### config.mk
export PLATFORM = ihp-sg13g2
export DESIGN_NAME = mc_control_unit
export DESIGN_NICKNAME = d
export VERILOG_FILES = /design/src/rtl/mc_control_unit.sv
export SDC_FILE = /design/constraint.sdc
export NUM_CORES = 1
export LEC_CHECK = 0
export BUFFER_PORTS_ARGS = -buffer_cell sg13g2_buf_4
export CORE_AREA = 20 20 83 86
export DETAILED_ROUTE_END_ITERATION = 12
export DIE_AREA = 0 0 103 106
export HOLD_SLACK_MARGIN = 0.05
export PLACE_DENSITY = 0.64
export SYNTH_ARGS = -nofsm -noshare
export SYNTH_HDL_FRONTEND = slang
export SYNTH_SLANG_ARGS = --single-unit
### constraint.sdc
create_clock -name CLK -period 1.5 [get_ports CLK]
set_clock_uncertainty 0.15 [all_clocks]
set_input_delay 0.075 -clock CLK [delete_from_list [all_inputs] [get_ports CLK]]
set_output_delay 0.075 -clock CLK [all_outputs]
set_load 0.005 [all_outputs]
### src/rtl/mc_control_unit.sv
// mc_control_unit: multi-cycle control FSM for a small MIPS-like datapath.
//
// Each instruction walks IF -> ID -> (EXE_* -> MEM/WB_*) and returns to IF. The opcode is
// captured on the IF->ID edge, so changes on op at any other time have no effect. Every
// output is decoded combinationally from the registered state, the captured opcode and,
// in EXE_BR only, the Zero flag.
//
// Optional feature: define MC_JAL_EN to support jal (111010) and jr (111001), both of which
// complete in ID. Without it those opcodes are treated as illegal.
//
// Ports:
//   CLK        in   system clock, rising edge
//   RST        in   asynchronous active-low reset
//   op[5:0]    in   opcode from the instruction register
//   Zero       in   ALU zero flag (used in EXE_BR)
//   state[2:0] out  current state code (HALT reports 001)
//   ALUOp[2:0] out  ALU operation select
//   PCWre, IRWre, RegWre, mRD, mWR, InsMemRW   out  strobes, active high
//   ALUSrcA, ALUSrcB, ExtSel, DBDataSrc, WrRegDSrc  out  datapath selects
//   PCSrc[1:0] out  next-PC select
//   RegDst[1:0] out write-register select
module mc_control_unit (
  input  logic       CLK,
  input  logic       RST,
  input  logic [5:0] op,
  input  logic       Zero,
  output logic [2:0] state,
  output logic [2:0] ALUOp,
  output logic       PCWre,
  output logic       IRWre,
  output logic       RegWre,
  output logic       mRD,
  output logic       mWR,
  output logic       InsMemRW,
  output logic       ALUSrcA,
  output logic       ALUSrcB,
  output logic       ExtSel,
  output logic       DBDataSrc,
  output logic       WrRegDSrc,
  output logic [1:0] PCSrc,
  output logic [1:0] RegDst
);

  localparam logic [5:0] OpAdd  = 6'b000000;
  localparam logic [5:0] OpSub  = 6'b000001;
  localparam logic [5:0] OpAddi = 6'b000010;
  localparam logic [5:0] OpOr   = 6'b010000;
  localparam logic [5:0] OpAnd  = 6'b010001;
  localparam logic [5:0] OpOri  = 6'b010010;
  localparam logic [5:0] OpSll  = 6'b011000;
  localparam logic [5:0] OpSlt  = 6'b100110;
  localparam logic [5:0] OpSlti = 6'b100111;
  localparam logic [5:0] OpSw   = 6'b110000;
  localparam logic [5:0] OpLw   = 6'b110001;
  localparam logic [5:0] OpBeq  = 6'b110100;
  localparam logic [5:0] OpBne  = 6'b110101;
  localparam logic [5:0] OpJ    = 6'b111000;
  localparam logic [5:0] OpHalt = 6'b111111;
`ifdef MC_JAL_EN
  localparam logic [5:0] OpJal  = 6'b111010;
  localparam logic [5:0] OpJr   = 6'b111001;
`endif

  // Low three bits of each visible state equal its external code; HALT sits outside them.
  typedef enum logic [3:0] {
    StIf    = 4'd0,
    StId    = 4'd1,
    StExeLs = 4'd2,
    StMem   = 4'd3,
    StWbLd  = 4'd4,
    StExeBr = 4'd5,
    StExeAl = 4'd6,
    StWbAl  = 4'd7,
    StHalt  = 4'd8
  } state_e;

  state_e     state_q, state_d;
  logic [5:0] op_q;

  always_ff @(posedge CLK or negedge RST) begin
    if (!RST) begin
      state_q <= StIf;
      op_q    <= 6'b000000;
    end else begin
      state_q <= state_d;
      if (state_q == StIf) begin
        op_q <= op;
      end
    end
  end

  // Opcode decode of the captured instruction.
  logic is_r, is_imm, is_ld, is_st, is_br, is_j, is_halt, is_jal, is_jr, ends_in_id;

  always_comb begin
    is_r    = (op_q == OpAdd) || (op_q == OpSub) || (op_q == OpOr) || (op_q == OpAnd) ||
              (op_q == OpSll) || (op_q == OpSlt);
    is_imm  = (op_q == OpAddi) || (op_q == OpOri) || (op_q == OpSlti);
    is_ld   = (op_q == OpLw);
    is_st   = (op_q == OpSw);
    is_br   = (op_q == OpBeq) || (op_q == OpBne);
    is_j    = (op_q == OpJ);
    is_halt = (op_q == OpHalt);
`ifdef MC_JAL_EN
    is_jal  = (op_q == OpJal);
    is_jr   = (op_q == OpJr);
`else
    is_jal  = 1'b0;
    is_jr   = 1'b0;
`endif
    // j, jal, jr and every illegal opcode retire in ID.
    ends_in_id = !(is_r || is_imm || is_ld || is_st || is_br || is_halt);
  end

  logic [2:0] alu_dec;

  always_comb begin
    alu_dec = 3'b000;
    unique case (1'b1)
      (op_q == OpSub) || is_br:           alu_dec = 3'b001;
      (op_q == OpSll):                    alu_dec = 3'b100;
      (op_q == OpOr) || (op_q == OpOri):  alu_dec = 3'b101;
      (op_q == OpAnd):                    alu_dec = 3'b110;
      (op_q == OpSlt) || (op_q == OpSlti): alu_dec = 3'b111;
      default:                            alu_dec = 3'b000;
    endcase
  end

  always_comb begin
    state_d = state_q;
    case (state_q)
      StIf:    state_d = StId;
      StId: begin
        if (is_halt)             state_d = StHalt;
        else if (is_br)          state_d = StExeBr;
        else if (is_ld || is_st) state_d = StExeLs;
        else if (is_r || is_imm) state_d = StExeAl;
        else                     state_d = StIf;
      end
      StExeAl: state_d = StWbAl;
      StWbAl:  state_d = StIf;
      StExeLs: state_d = StMem;
      StMem:   state_d = is_ld ? StWbLd : StIf;
      StWbLd:  state_d = StIf;
      StExeBr: state_d = StIf;
      StHalt:  state_d = StHalt;
      default: state_d = StIf;
    endcase
  end

  always_comb begin
    state     = (state_q == StHalt) ? 3'b001 : state_q[2:0];
    ALUOp     = 3'b000;
    PCWre     = 1'b0;
    IRWre     = 1'b0;
    RegWre    = 1'b0;
    mRD       = 1'b0;
    mWR       = 1'b0;
    InsMemRW  = 1'b0;
    ALUSrcA   = 1'b0;
    ALUSrcB   = 1'b0;
    ExtSel    = 1'b1;
    DBDataSrc = 1'b0;
    WrRegDSrc = 1'b0;
    PCSrc     = 2'b00;
    RegDst    = 2'b00;

    // Selects only follow the captured opcode once it belongs to the current instruction.
    if ((state_q != StIf) && (state_q != StHalt)) begin
      ALUSrcA = (op_q == OpSll);
      ALUSrcB = is_imm || is_ld || is_st;
      ExtSel  = (op_q != OpOri);
      if (is_imm || is_ld) RegDst = 2'b01;
      else if (is_r)       RegDst = 2'b10;
    end

    case (state_q)
      StIf: begin
        IRWre    = 1'b1;
        InsMemRW = 1'b1;
      end
      StId: begin
        PCWre  = ends_in_id;
        RegWre = is_jal;
        if (is_j || is_jal) PCSrc = 2'b11;
        else if (is_jr)     PCSrc = 2'b10;
      end
      StExeAl, StExeLs: ALUOp = alu_dec;
      StWbAl: begin
        ALUOp     = alu_dec;
        RegWre    = 1'b1;
        WrRegDSrc = 1'b1;
        PCWre     = 1'b1;
      end
      StMem: begin
        ALUOp = alu_dec;
        mRD   = is_ld;
        mWR   = is_st;
        PCWre = is_st;
      end
      StWbLd: begin
        ALUOp     = alu_dec;
        RegWre    = 1'b1;
        DBDataSrc = 1'b1;
        WrRegDSrc = 1'b1;
        PCWre     = 1'b1;
      end
      StExeBr: begin
        ALUOp = alu_dec;
        PCWre = 1'b1;
        if (((op_q == OpBeq) && Zero) || ((op_q == OpBne) && !Zero)) PCSrc = 2'b01;
      end
      default: ;
    endcase
  end

endmodule

==> results of run 1 <==
## layout make-up
cell class	count	share of cell area (%)
inverter	6	1.549
timing repair buffer	47	29.35
clock buffer	3	1.291
sequential	10	23.41
multi-input combinational	94	44.41
## power groups by stage
stage | clock network [W] | logic, W | registers, W
after floorplan | 0 | 0.000665 | 0.000610
after global placement | 0 | 0.000969 | 0.000645
after detailed placement | 0 | 0.000973 | 0.000651
final | 0.0000942 | 0.000990 | 0.000650
after global routing | 0.000109 | 0.00110 | 0.000667
after CTS | 0.0000946 | 0.000989 | 0.000645
## registers in the layout, indices dropped and copies added (netlist names)
register and count:
op_q 6, state_q 4
## critical path, delay by kind of cell, from the launching register on
| kind | cells | cell delay, ps |
|---|---|---|
| and+or+nand+nor | 5 | 720 |
| DFF | 1 | 230 |
| buffers and inverters | 1 | 90 |
## layer usage
layer   GRT usage, %  up-vias  wire length [um]
Metal5             0        -                 0
Metal4             0        0                39
Metal3         7.735       14              1723
Metal2         13.66      469              2102
Metal1             -      496                 -
## path summary, 6_finish.rpt
path	slack (ps)	endpoint	startpoint	cells after the start
setup / recovery	80	PCWre	op_q[3]$_DFFE_PN0P_	6
hold / removal	250	op_q[5]$_DFFE_PN0P_	op_q[5]$_DFFE_PN0P_	1
setup reg to reg	240	state_q[2]$_DFF_PN0_	op_q[3]$_DFFE_PN0P_	5
hold reg to reg	250	op_q[5]$_DFFE_PN0P_	op_q[5]$_DFFE_PN0P_	1
max in group asynchronous	610	op_q[0]$_DFFE_PN0P_	RST	3
min in group asynchronous	310	op_q[3]$_DFFE_PN0P_	RST	2
## synth_stat cells, types with 2 or more instances
master,count
sg13g2_nand2_1,12
sg13g2_nor2_1,12
sg13g2_dfrbpq_1,10
sg13g2_o21ai_1,9
sg13g2_a21oi_1,8
sg13g2_nand2b_1,8
sg13g2_inv_1,6
sg13g2_nor3_1,6
sg13g2_buf_1,5
sg13g2_and2_1,4
sg13g2_buf_2,3
sg13g2_nand3_1,3
sg13g2_nand4_1,3
sg13g2_nor2_2,3
sg13g2_a21o_1,2
sg13g2_a221oi_1,2
sg13g2_a22oi_1,2
sg13g2_and3_1,2
sg13g2_mux2_1,2
sg13g2_nor2b_1,2
sg13g2_nor2b_2,2
sg13g2_nor4_1,2
sg13g2_nor4_2,2
sg13g2_or2_1,2
## cells by family (layout without fill, tap and decap cells)
kind of cell              count (synthesis)  in the layout  synth area share, %
buffers and inverters                    16             56                8.625
xor gates and xnor gates                  1              1               0.9324
muxes                                     2              2                2.331
DFF                                      10             10                31.47
and+or+nand+nor                          68             68                41.84
AOI/OAI and AO/OA                        23             23                14.80
## layout by cell type, fill, tap and decap left out, types with 2 or more instances in the layout
master | netlist | final
sg13g2_inv_1 | 6 | 6
sg13g2_dfrbpq_2 | 0 | 2
sg13g2_dfrbpq_1 | 10 | 8
sg13g2_nand2_1 | 12 | 12
sg13g2_nor4_1 | 2 | 2
sg13g2_nand2b_1 | 8 | 8
sg13g2_nor2_1 | 12 | 11
sg13g2_nor4_2 | 2 | 2
sg13g2_nor3_1 | 6 | 6
sg13g2_and2_1 | 4 | 4
sg13g2_nor2b_2 | 2 | 2
sg13g2_buf_4 | 1 | 29
sg13g2_nor2b_1 | 2 | 2
sg13g2_a21oi_1 | 8 | 8
sg13g2_nand3_1 | 3 | 3
sg13g2_buf_1 | 5 | 9
sg13g2_or2_1 | 2 | 2
sg13g2_o21ai_1 | 9 | 9
sg13g2_nand4_1 | 3 | 3
sg13g2_a221oi_1 | 2 | 2
sg13g2_mux2_1 | 2 | 2
sg13g2_dlygate4sd3_1 | 0 | 7
sg13g2_nor2_2 | 3 | 4
sg13g2_a22oi_1 | 2 | 2
sg13g2_and3_1 | 2 | 2
sg13g2_buf_2 | 3 | 5
sg13g2_a21o_1 | 2 | 2
## metrics by stage
stage                     hold slack [ps]  setup WS (ps)
after floorplan                     20.57          433.4
after global placement              83.77          283.3
after detailed placement            87.65          268.0
after CTS                           245.3          75.30
after global routing                258.2         -6.960
final                               245.4          77.47
## what timing repair did
item | in CTS | in global routing
endpoints found under the setup margin | 0 | 4
endpoints found under the hold margin | 8 | 0
resized for setup | 0 | 4
hold buffers | 7 | 0
setup buffers | 0 | 0
==> results.md, run 1 <==
* Run status: complete, no violations
* Fraction of the core area covered by cells at the end of the flow at 55.87%
* Area inside the core boundary at 3774 um2
* MaxCap Viol Count at 0
* Fill count at 213
* Die area at 10920 um2
* Synthesis-stage register bit count at 10
* Max rail drop VDD at around 7.4 mV
* Placed Cells at 150
* Tightest Pin Transition at 233.1 ps
* Switching power at 0.0006747 W
* Critical-path top delay cell: sg13g2_dfrbpq_1
* Synthesized Nets at 129
* Fraction of power spent switching nets at 38.90%
* Portion of total power attributed to sequential cells at between 30% and 40%
* Cell Area, Synth at roughly 1600 um2
* Overall routed net length at 3865 um
* DP HPWL at roughly 3100 um
* Series of cell instances along the critical path: nor2_2, and3_1, nand4_1, nor2_2, nand3b_1, buf_4
* Minimum clock period at 1423 ps
* Number of detailed-routing iterations run before antenna repair at 4
* Biggest cell delay along the critical path at 230 ps
* Initial antenna violation count at 0
* Maximum fanout encountered on the critical timing path at 5
* Syn. warnings at 1
* Syn avg cell area at 12.97 um2
* Sequential standard cell area at 493.5 um2
* Multi-input gate area at between 900 and 1000 um2
* Reported leakage power at 119.4 nW
* Quantity of I/O buffers inserted on ports at 29
* Final clock period utilization by the worst path at between 90 and 100%
* Count of pins on the block boundary at 30
* Number of max-slew violations in the final report at 0
* Prevailing post-synth register cell: sg13g2_dfrbpq_1
* Synth top area share at 31.47%
* Startpoint type of the worst setup path: flop
* Cell area reported after detailed placement at between 1500 and 2000 um2
* Clk sinks at 10
* Net count, final at 171
* Chip height at 106 um
* Starting utilization of the core area at 41.25%
* CP most frequent cell: sg13g2_nor2_2
* Category of the most critical setup path: flop to output port
* Chip Width at 103 um
* Ratio of routed vias to standard cells at ~6.1
* CP endpoint kind: output port
* Remaining global-route overflow at 0
* Pin count of the biggest net entering global routing at 9
* Maximum clock path buffer count at 2
* TNS Setup at 0 ps
* Antenna diode count at 0
* Clock tree root driver cell: sg13g2_buf_2
* Fmax at roughly 700 MHz
* Number of cells in the finished layout apart from fillers at between 150 and 200
* Detail Route Antenna Nets at 0
* Gpl congestion at around 0.52
* Gate power share at 57.1%
* Rows at 16
* Number of H-tree branching levels at 1
* WL/cell at 24.16 um
* Fraction of final layout cells with drive strength greater than 1 at 28.75%
* Relative slew margins at 90.70%
* Tap cell instance count at 0
* Final Hold Fails at 0
* Internal Pwr Total at 0.001060 W
* Unique masters post-synth at 32
* Data arrival, critical path at 1200 ps
* Post-synthesis instance total at 120
* First-pass GRT wire length at 6192 um
* Final count of negative-setup-slack endpoints at 0
* Biggest area contributors in the synthesized netlist: sg13g2_dfrbpq_1, sg13g2_nand2_1, sg13g2_nor2_1
* Design area at 2108 um2
* Number of buffers added by the clock tree synthesis step at 3
* Total global-route track usage at 5.125%
* Number of remaining DRC errors at 0
* Ratio of total power to cell area at just over 800 nW/um2
* Seq/Total Area, Yosys at about a third
* Source-to-sink clock delay at the later pin of the worst-skew pair at approximately 160 ps
* Clock share of power at 5.4%
* Yosys top cell by area: sg13g2_dfrbpq_1
* TritonCTS clock tree: built
* Clock slew at reported path FFs at roughly 60 ps
* Total power consumption of the routed design at 0.001734 W
* Iteration-0 DRC count of the detailed router at roughly 90
* Via count of the first global-routing pass at just under 1000
* Area delta synth->final at 35.43%
* Total number of vias at approximately 1000
* Worst endpoint required time at 1270 ps
* Kind of path behind the tightest hold check: flop to flop
* Pins over their fanout limit at 0
Power figures use the tool's default switching activity.
==> run 2: changes to the inputs <==
--- a/config.mk
+++ b/config.mk
@@ -6,11 +6,11 @@
 export NUM_CORES = 1
 export LEC_CHECK = 0
 export BUFFER_PORTS_ARGS = -buffer_cell sg13g2_buf_4
-export CORE_AREA = 20 20 83 86
+export CORE_AREA = 20 20 94 97
 export DETAILED_ROUTE_END_ITERATION = 12
-export DIE_AREA = 0 0 103 106
+export DIE_AREA = 0 0 114 117
 export HOLD_SLACK_MARGIN = 0.05
-export PLACE_DENSITY = 0.64
+export PLACE_DENSITY = 0.49
 export SYNTH_ARGS = -nofsm -noshare
 export SYNTH_HDL_FRONTEND = slang
 export SYNTH_SLANG_ARGS = --single-unit
==> run 2 against run 1 <==
  * Global-route usage is 1.1 points lower
  * Power grew 1.5%
  * Critical path depth unchanged
==> results.md, run 2 (same netlist as run 1, synthesis figures left out) <==
* Number of buffers added by the clock tree synthesis step at 3
* Maximum clock path buffer count at 2
* Hold path cells at 1
* Antenna diode count at 0
* Category of the most critical setup path: flop to output port
* Most frequent cells in the layout: sg13g2_buf_4, sg13g2_nor2_1, sg13g2_nand2_1
* Fmax at 730.0 MHz
* Via count of the first global-routing pass at 948
* Setup WS post-layout at roughly 130 ps
* Rows at 19
* Minimum clock period at roughly 1400 ps
* Startpoint type of the worst setup path: flop
* CP endpoint kind: output port
* Clk sinks at 10
* Relative slew margins at 91.00%
* Worst endpoint required time at 1270 ps
* Starting utilization of the core area at 29.51%
* First-pass GRT wire length at 5940 um
* Terminating pin of the worst hold path: state_q[0]$_DFF_PN0_
* Pins over their fanout limit at 0
* Kind of path behind the tightest hold check: flop to flop
* Data arrival, critical path at 1140 ps
* Ratio of total power to cell area at 828.2 nW/um2
* Number of max-slew violations in the final report at 0
* Chip Width at between 100 and 150 um
* Iteration-0 DRC count of the detailed router at 77
* Biggest registers after layout: op_q: 6 flops, state_q: 4 flops
* Gpl congestion at 0.5117
* Tightest Pin Transition at roughly 230 ps
* Source-to-sink clock delay at the later pin of the worst-skew pair at 160 ps
* Worst R2R Setup Slack at 320 ps
* Reported leakage power at 209.1 nW
* Detail Route Antenna Nets at 0
* Final clock period utilization by the worst path at 91.33%
* Initial antenna violation count at 0
* Total global-route track usage at 4.003%
* Area delta synth->final at 36.48%
* Worst min-delay path startpoint: state_q[3]$_DFF_PN0_
* FF-to-FF End: state_q[2]$_DFF_PN0_
* TNS Setup at 0 ps
* Run status: complete, no violations
* Remaining global-route overflow at 0
* Number of H-tree branching levels at 1
* Worst hold margin at 166.8 ps
* DP HPWL at 3144 um
* Number of remaining DRC errors at 0
* Fill count at 348
* Area inside the core boundary at 5274 um2
* Final Hold Fails at 0
* Max rail drop VDD at 5.981 mV
* Tap cell instance count at 0
* Most common cell after layout, fill and taps aside: sg13g2_buf_4
* Clock slew at reported path FFs at approximately 40 ps
* WL/cell at between 20 and 25 um
* Setup repair after global routing missed its margin: false
* Overall routed net length at between 3000 and 4000 um
* Path depth of the worst reg2reg path at 5
* Count of pins on the block boundary at 30
* Clock tree root driver cell: sg13g2_buf_4
* MaxCap Viol Count at 0
* Launch instance of the worst register-to-register path: op_q[1]$_DFFE_PN0P_
* Number of cells in the finished layout apart from fillers at 160
* TritonCTS clock tree: built
* Placed Cells at 150
* Net count, final at 171
* Max reg flops at 6
* Worst slack at placement at 310.7 ps
* Register with the most flip-flops: op_q
* Number of buffers inserted to repair setup after CTS at 0
* Number of detailed-routing iterations run before antenna repair at 4
* Fraction of final layout cells with drive strength greater than 1 at around 28%
* Total number of vias at between 900 and 1000
* Final count of negative-setup-slack endpoints at 0
* Ratio of routed vias to standard cells at between 5 and 6
* Quantity of I/O buffers inserted on ports at 29
* Maximum fanout encountered on the critical timing path at 8
* Die area at 13340 um2
* Chip height at about 120 um
* Pin count of the biggest net entering global routing at 9
==> run 2: cell types whose count changed in the layout (fill, tap and decap cells not counted) <==
cell             delta
sg13g2_dfrbpq_1     +2
sg13g2_dfrbpq_2     -2
sg13g2_nor2_2       -1
sg13g2_nor2_1       +1
sg13g2_nor3_2       +1
sg13g2_buf_2        -3
sg13g2_buf_4        +3
sg13g2_nor3_1       -1
==> run 2: critical path, cell delays in order (launching register included) <==
cell,delay (ps)
sg13g2_dfrbpq_1,240
sg13g2_nor2_2,120
sg13g2_and3_1,170
sg13g2_nand4_1,130
sg13g2_nor2_1,120
sg13g2_nand3b_1,100
sg13g2_buf_4,90
==> run 2: worst max-delay path by stage <==
stage / to / depth (start not counted) / slack (ps) / start
5_1_grt: PCWre / 6 / 30 / op_q[1]$_DFFE_PN0P_
6_report: PCWre / 6 / 130 / op_q[1]$_DFFE_PN0P_
2_1_floorplan: op_q[5]$_DFFE_PN0P_ / 4 / 430 / state_q[2]$_DFF_PN0_
3_5_place_dp: PCWre / 6 / 310 / op_q[1]$_DFFE_PN0P_
4_1_cts: PCWre / 6 / 120 / op_q[1]$_DFFE_PN0P_
3_3_place_gp: PCWre / 6 / 310 / op_q[1]$_DFFE_PN0P_
==> run 2: metal layers <==
metal   up-vias  global-route usage (%)  wire [um]
Metal5        -                       0          0
Metal4        0                       0         38
Metal3       11                   6.188       1626
Metal2      402                   10.23       2107
Metal1      500                       -          -
==> run 2: power breakdown <==
group	internal [W]	switching [W]
combinational	0.000492	0.000481
sequential	0.000528	0.000131
clock	0.0000732	0.0000542
==> run 2: area by class of cell <==
| type | count | area (um2) | area share [%] |
|---|---|---|---|
| Sequential cell | 10 | 489.9 | 23.06 |
| Timing Repair Buffer | 47 | 618.7 | 29.12 |
| Multi-Input combinational cell | 94 | 939.9 | 44.24 |
| Inverter | 6 | 32.66 | 1.537 |
| Clock buffer | 3 | 43.55 | 2.050 |
==> run 2: repair_timing <==
item                                    CTS  global route
endpoints found under the hold margin     8             0
resized for setup                         0             1
hold buffers                              7             0
endpoints found under the setup margin    0             1
==> run 2: stage by stage <==
| stage | total power [W] | util (%) | instance area (um2) |
|---|---|---|---|
| 6_report | 0.001760 | 40.28 | 2125 |
| 5_1_grt | 0.001903 | 40.28 | 2125 |
| 3_3_place_gp | 0.001642 | 37.15 | 1960 |
| 2_1_floorplan | 0.001275 | - | 1557 |
| 4_1_cts | 0.001769 | 40.14 | 2117 |
| 3_5_place_dp | 0.001627 | 37.15 | 1960 |
==> run 3: changes to the inputs <==
--- a/config.mk
+++ b/config.mk
@@ -5,10 +5,11 @@
 export SDC_FILE = /design/constraint.sdc
 export NUM_CORES = 1
 export LEC_CHECK = 0
+export ABC_AREA = 1
 export BUFFER_PORTS_ARGS = -buffer_cell sg13g2_buf_4
-export CORE_AREA = 20 20 94 97
+export CORE_AREA = 20 20 92 95
 export DETAILED_ROUTE_END_ITERATION = 12
-export DIE_AREA = 0 0 114 117
+export DIE_AREA = 0 0 112 115
 export HOLD_SLACK_MARGIN = 0.05
 export PLACE_DENSITY = 0.49
 export SYNTH_ARGS = -nofsm -noshare
==> run 3 against run 2 <==
  * Sequential power is 5.5% lower
  * Design area shrank 4.6%
  * Synthesized cell count grew 3.3%
  * Sequential cell count stayed put
  * Die area decreased by 3.4%
  * Wire length is 12% lower
  * Hold slack gained 49 ps
  * Synthesized area decreased by 5.0%
  * Largest power group unchanged
  * Critical path depth increased by 3
  * Sequential share of layout area up 1.1 points
  * Via count fell by 5.5%
==> results.md, run 3 <==
* Final clock period utilization by the worst path at about nine tenths
* Iteration-0 DRC count of the detailed router at 33
* Total global-route track usage at between 3 and 4%
* Clock slew at reported path FFs at 40 ps
* Remaining global-route overflow at 0
* Clk sinks at 10
* CP most frequent cell: sg13g2_nand2_1
* Max rail drop VDD at 7.607 mV
* Register with the most flip-flops: op_q
* Chip Width at 112 um
* Setup WS post-layout at 176.5 ps
* Number of cells in the finished layout apart from fillers at about 160
* DP HPWL at around 2900 um
* Most common cell after layout, fill and taps aside: sg13g2_buf_4
* Number of max-slew violations in the final report at 0
* Setup repair after global routing missed its margin: false
* Worst slack at placement at 267.7 ps
* Biggest registers after layout: op_q: 6 flops, state_q: 4 flops
* Most frequent cells in the layout: sg13g2_buf_4, sg13g2_nand2_1, sg13g2_inv_1, sg13g2_nor2_1
* Yosys top cell by area: sg13g2_dfrbpq_1
* Fraction of final layout cells with drive strength greater than 1 at 31.68%
* Rows at 19
* Relative slew margins at 91.67%
* Final count of negative-setup-slack endpoints at 0
* Post-synthesis instance total at 124
* Ranking of synthesized cells by instance count: sg13g2_nand2_1, sg13g2_inv_1, sg13g2_nor2_1
* Fmax at 755.6 MHz
* Max reg flops at 6
* Via count of the first global-routing pass at 933
* Area delta synth->final at 37.05%
* Antenna diode count at 0
* Gpl congestion at 0.4937
* Quantity of I/O buffers inserted on ports at 29
* Number of remaining DRC errors at 0
* Critical Path Source: state_q[0]$_DFF_PN0_
* Placed Cells at roughly 150
* Maximum clock path buffer count at 2
* Count of pins on the block boundary at 30
* Final Hold Fails at 0
* Worst min-delay path startpoint: op_q[4]$_DFFE_PN0P_
* Worst endpoint required time at 1270 ps
* Startpoint type of the worst setup path: flop
* Seq/Total Area, Yosys at 33.13%
* Initial antenna violation count at 0
* Number of buffers added by the clock tree synthesis step at 3
* Critical-path top delay cell: sg13g2_dfrbpq_1
* CP endpoint kind: output port
* Unique masters post-synth at 22
* Net count, final at 172
* Cell Area, Synth at 1479 um2
* Synthesis-stage register bit count at 10
* Biggest cell delay along the critical path at 230 ps
* Minimum clock period at 1323 ps
* Maximum fanout encountered on the critical timing path at 4
* Synthesized Nets at 133
* First-pass GRT wire length at roughly 5400 um
* Tightest Pin Transition at 208.8 ps
* Data arrival, critical path at 1100 ps
* Total number of vias at between 800 and 900
* Chip height at 115 um
* Run status: complete, no violations
* Kind of path behind the tightest hold check: flop to flop
* Pin count of the biggest net entering global routing at 9
* Fraction of the core area covered by cells at the end of the flow at 39.46%
* Die area at 12880 um2
* MaxCap Viol Count at 0
* Ratio of routed vias to standard cells at approximately 5.4
* Detail Route Antenna Nets at 0
* Ratio of total power to cell area at 777.6 nW/um2
* Prevailing post-synth register cell: sg13g2_dfrbpq_1
* Biggest area contributors in the synthesized netlist: sg13g2_dfrbpq_1, sg13g2_nand2_1, sg13g2_nor2_1
* TritonCTS clock tree: built
* Clock tree root driver cell: sg13g2_buf_4
* Kind of cell with the highest combined delay on the critical path: simple AND/OR/NAND/NOR gates
* Launch instance of the worst register-to-register path: state_q[2]$_DFF_PN0_
* Overall routed net length at around 3300 um
* Category of the most critical setup path: flop to output port
* Source-to-sink clock delay at the later pin of the worst-skew pair at ~170 ps
* Synth top area share at 33.13%
* Starting utilization of the core area at between 20% and 30%
* Tap cell instance count at 0
* TNS Setup at 0 ps
* Reported leakage power at 205.8 nW
* Cell with the most instances after synthesis: sg13g2_nand2_1
* Area inside the core boundary at 5137 um2
* Number of H-tree branching levels at 1
* WL/cell at 20.55 um
* Series of cell instances along the critical path: inv_4, nor2_2, nand2_1, inv_1, nand2_1, nor2_1, nand3_1, nand2_1, buf_4
* Syn. warnings at 1
* Pins over their fanout limit at 0
* Number of detailed-routing iterations run before antenna repair at 4
* Number of buffers and inverters on the critical path at 3
* Syn avg cell area at 11.93 um2
* Worst hold margin at between 200 and 250 ps
run 3: changes by cell type after synthesis, moves of 4 or more:
cell,delta
sg13g2_nand2b_1,-6
sg13g2_nand2_1,+10
sg13g2_nor2_1,+4
sg13g2_nand2_2,+4
sg13g2_a21oi_1,-4
sg13g2_nor3_2,+4
sg13g2_inv_1,+10
sg13g2_nand3_1,+7
run 3: stage by stage:
step                cell area, um2  total power, W
global placement              1869        0.001461
finish                        2027        0.001576
global route                  2027        0.001711
CTS                           2027        0.001597
floorplan                     1479        0.001144
detailed placement            1869        0.001456
run 3: repair_timing:
action                    4_1_cts  5_1_grt
resized for setup               0        0
hold endpoints to repair       10        0
hold buffers                    7        0
setup buffers                   0        0
run 3: cell type report:
class                   instances  area (um2)
fillers                       345        3110
inverters                      20       119.8
flip-flops and latches         10       489.9
multi-input cells              89       816.5
repair buffers                 39       557.0
clock buffers                   3       43.55
run 3: final timing paths:
path	endpoint	slack, ps	cells past startpoint
hold / removal	op_q[4]$_DFFE_PN0P_	220	2
min in group asynchronous	state_q[3]$_DFF_PN0_	320	2
setup / recovery	PCWre	180	9
max in group asynchronous	op_q[4]$_DFFE_PN0P_	650	3
setup reg to reg	op_q[5]$_DFFE_PN0P_	290	6
hold reg to reg	op_q[4]$_DFFE_PN0P_	220	2
run 3: worst reg2reg max path, stage by stage, from the launching register on:
cell	delay, ps
sg13g2_dfrbpq_1	230
sg13g2_nor3_2	210
sg13g2_inv_2	70
sg13g2_nor2_2	140
sg13g2_buf_1	190
sg13g2_nand2_2	60
sg13g2_o21ai_1	40
run 3: power breakdown:
part | total [W] | switching [W] | internal [W]
logic | 0.000825 | 0.000449 | 0.000376
clock network | 0.000128 | 0.0000546 | 0.0000733
registers | 0.000623 | 0.0000956 | 0.000528
run 3: routing by layer:
layer / vias to the layer above / GRT usage (%) / routed length, um / part of all wire, %
Metal4: 0 / 0 / 26 / 0.79
Metal5: - / 0 / 0 / 0
Metal3: 8 / 6.229 / 1652 / 50
Metal1: 479 / - / - / -
Metal2: 376 / 9.377 / 1631 / 49
run 3: kinds of logic after synthesis:
| family | count (synthesis) | share of synthesized area [%] |
|---|---|---|
| simple gates | 78 | 47.73 |
| buf+inv | 25 | 11.66 |
| flops | 10 | 33.13 |
| compound gates | 10 | 6.135 |
| mux | 1 | 1.350 |
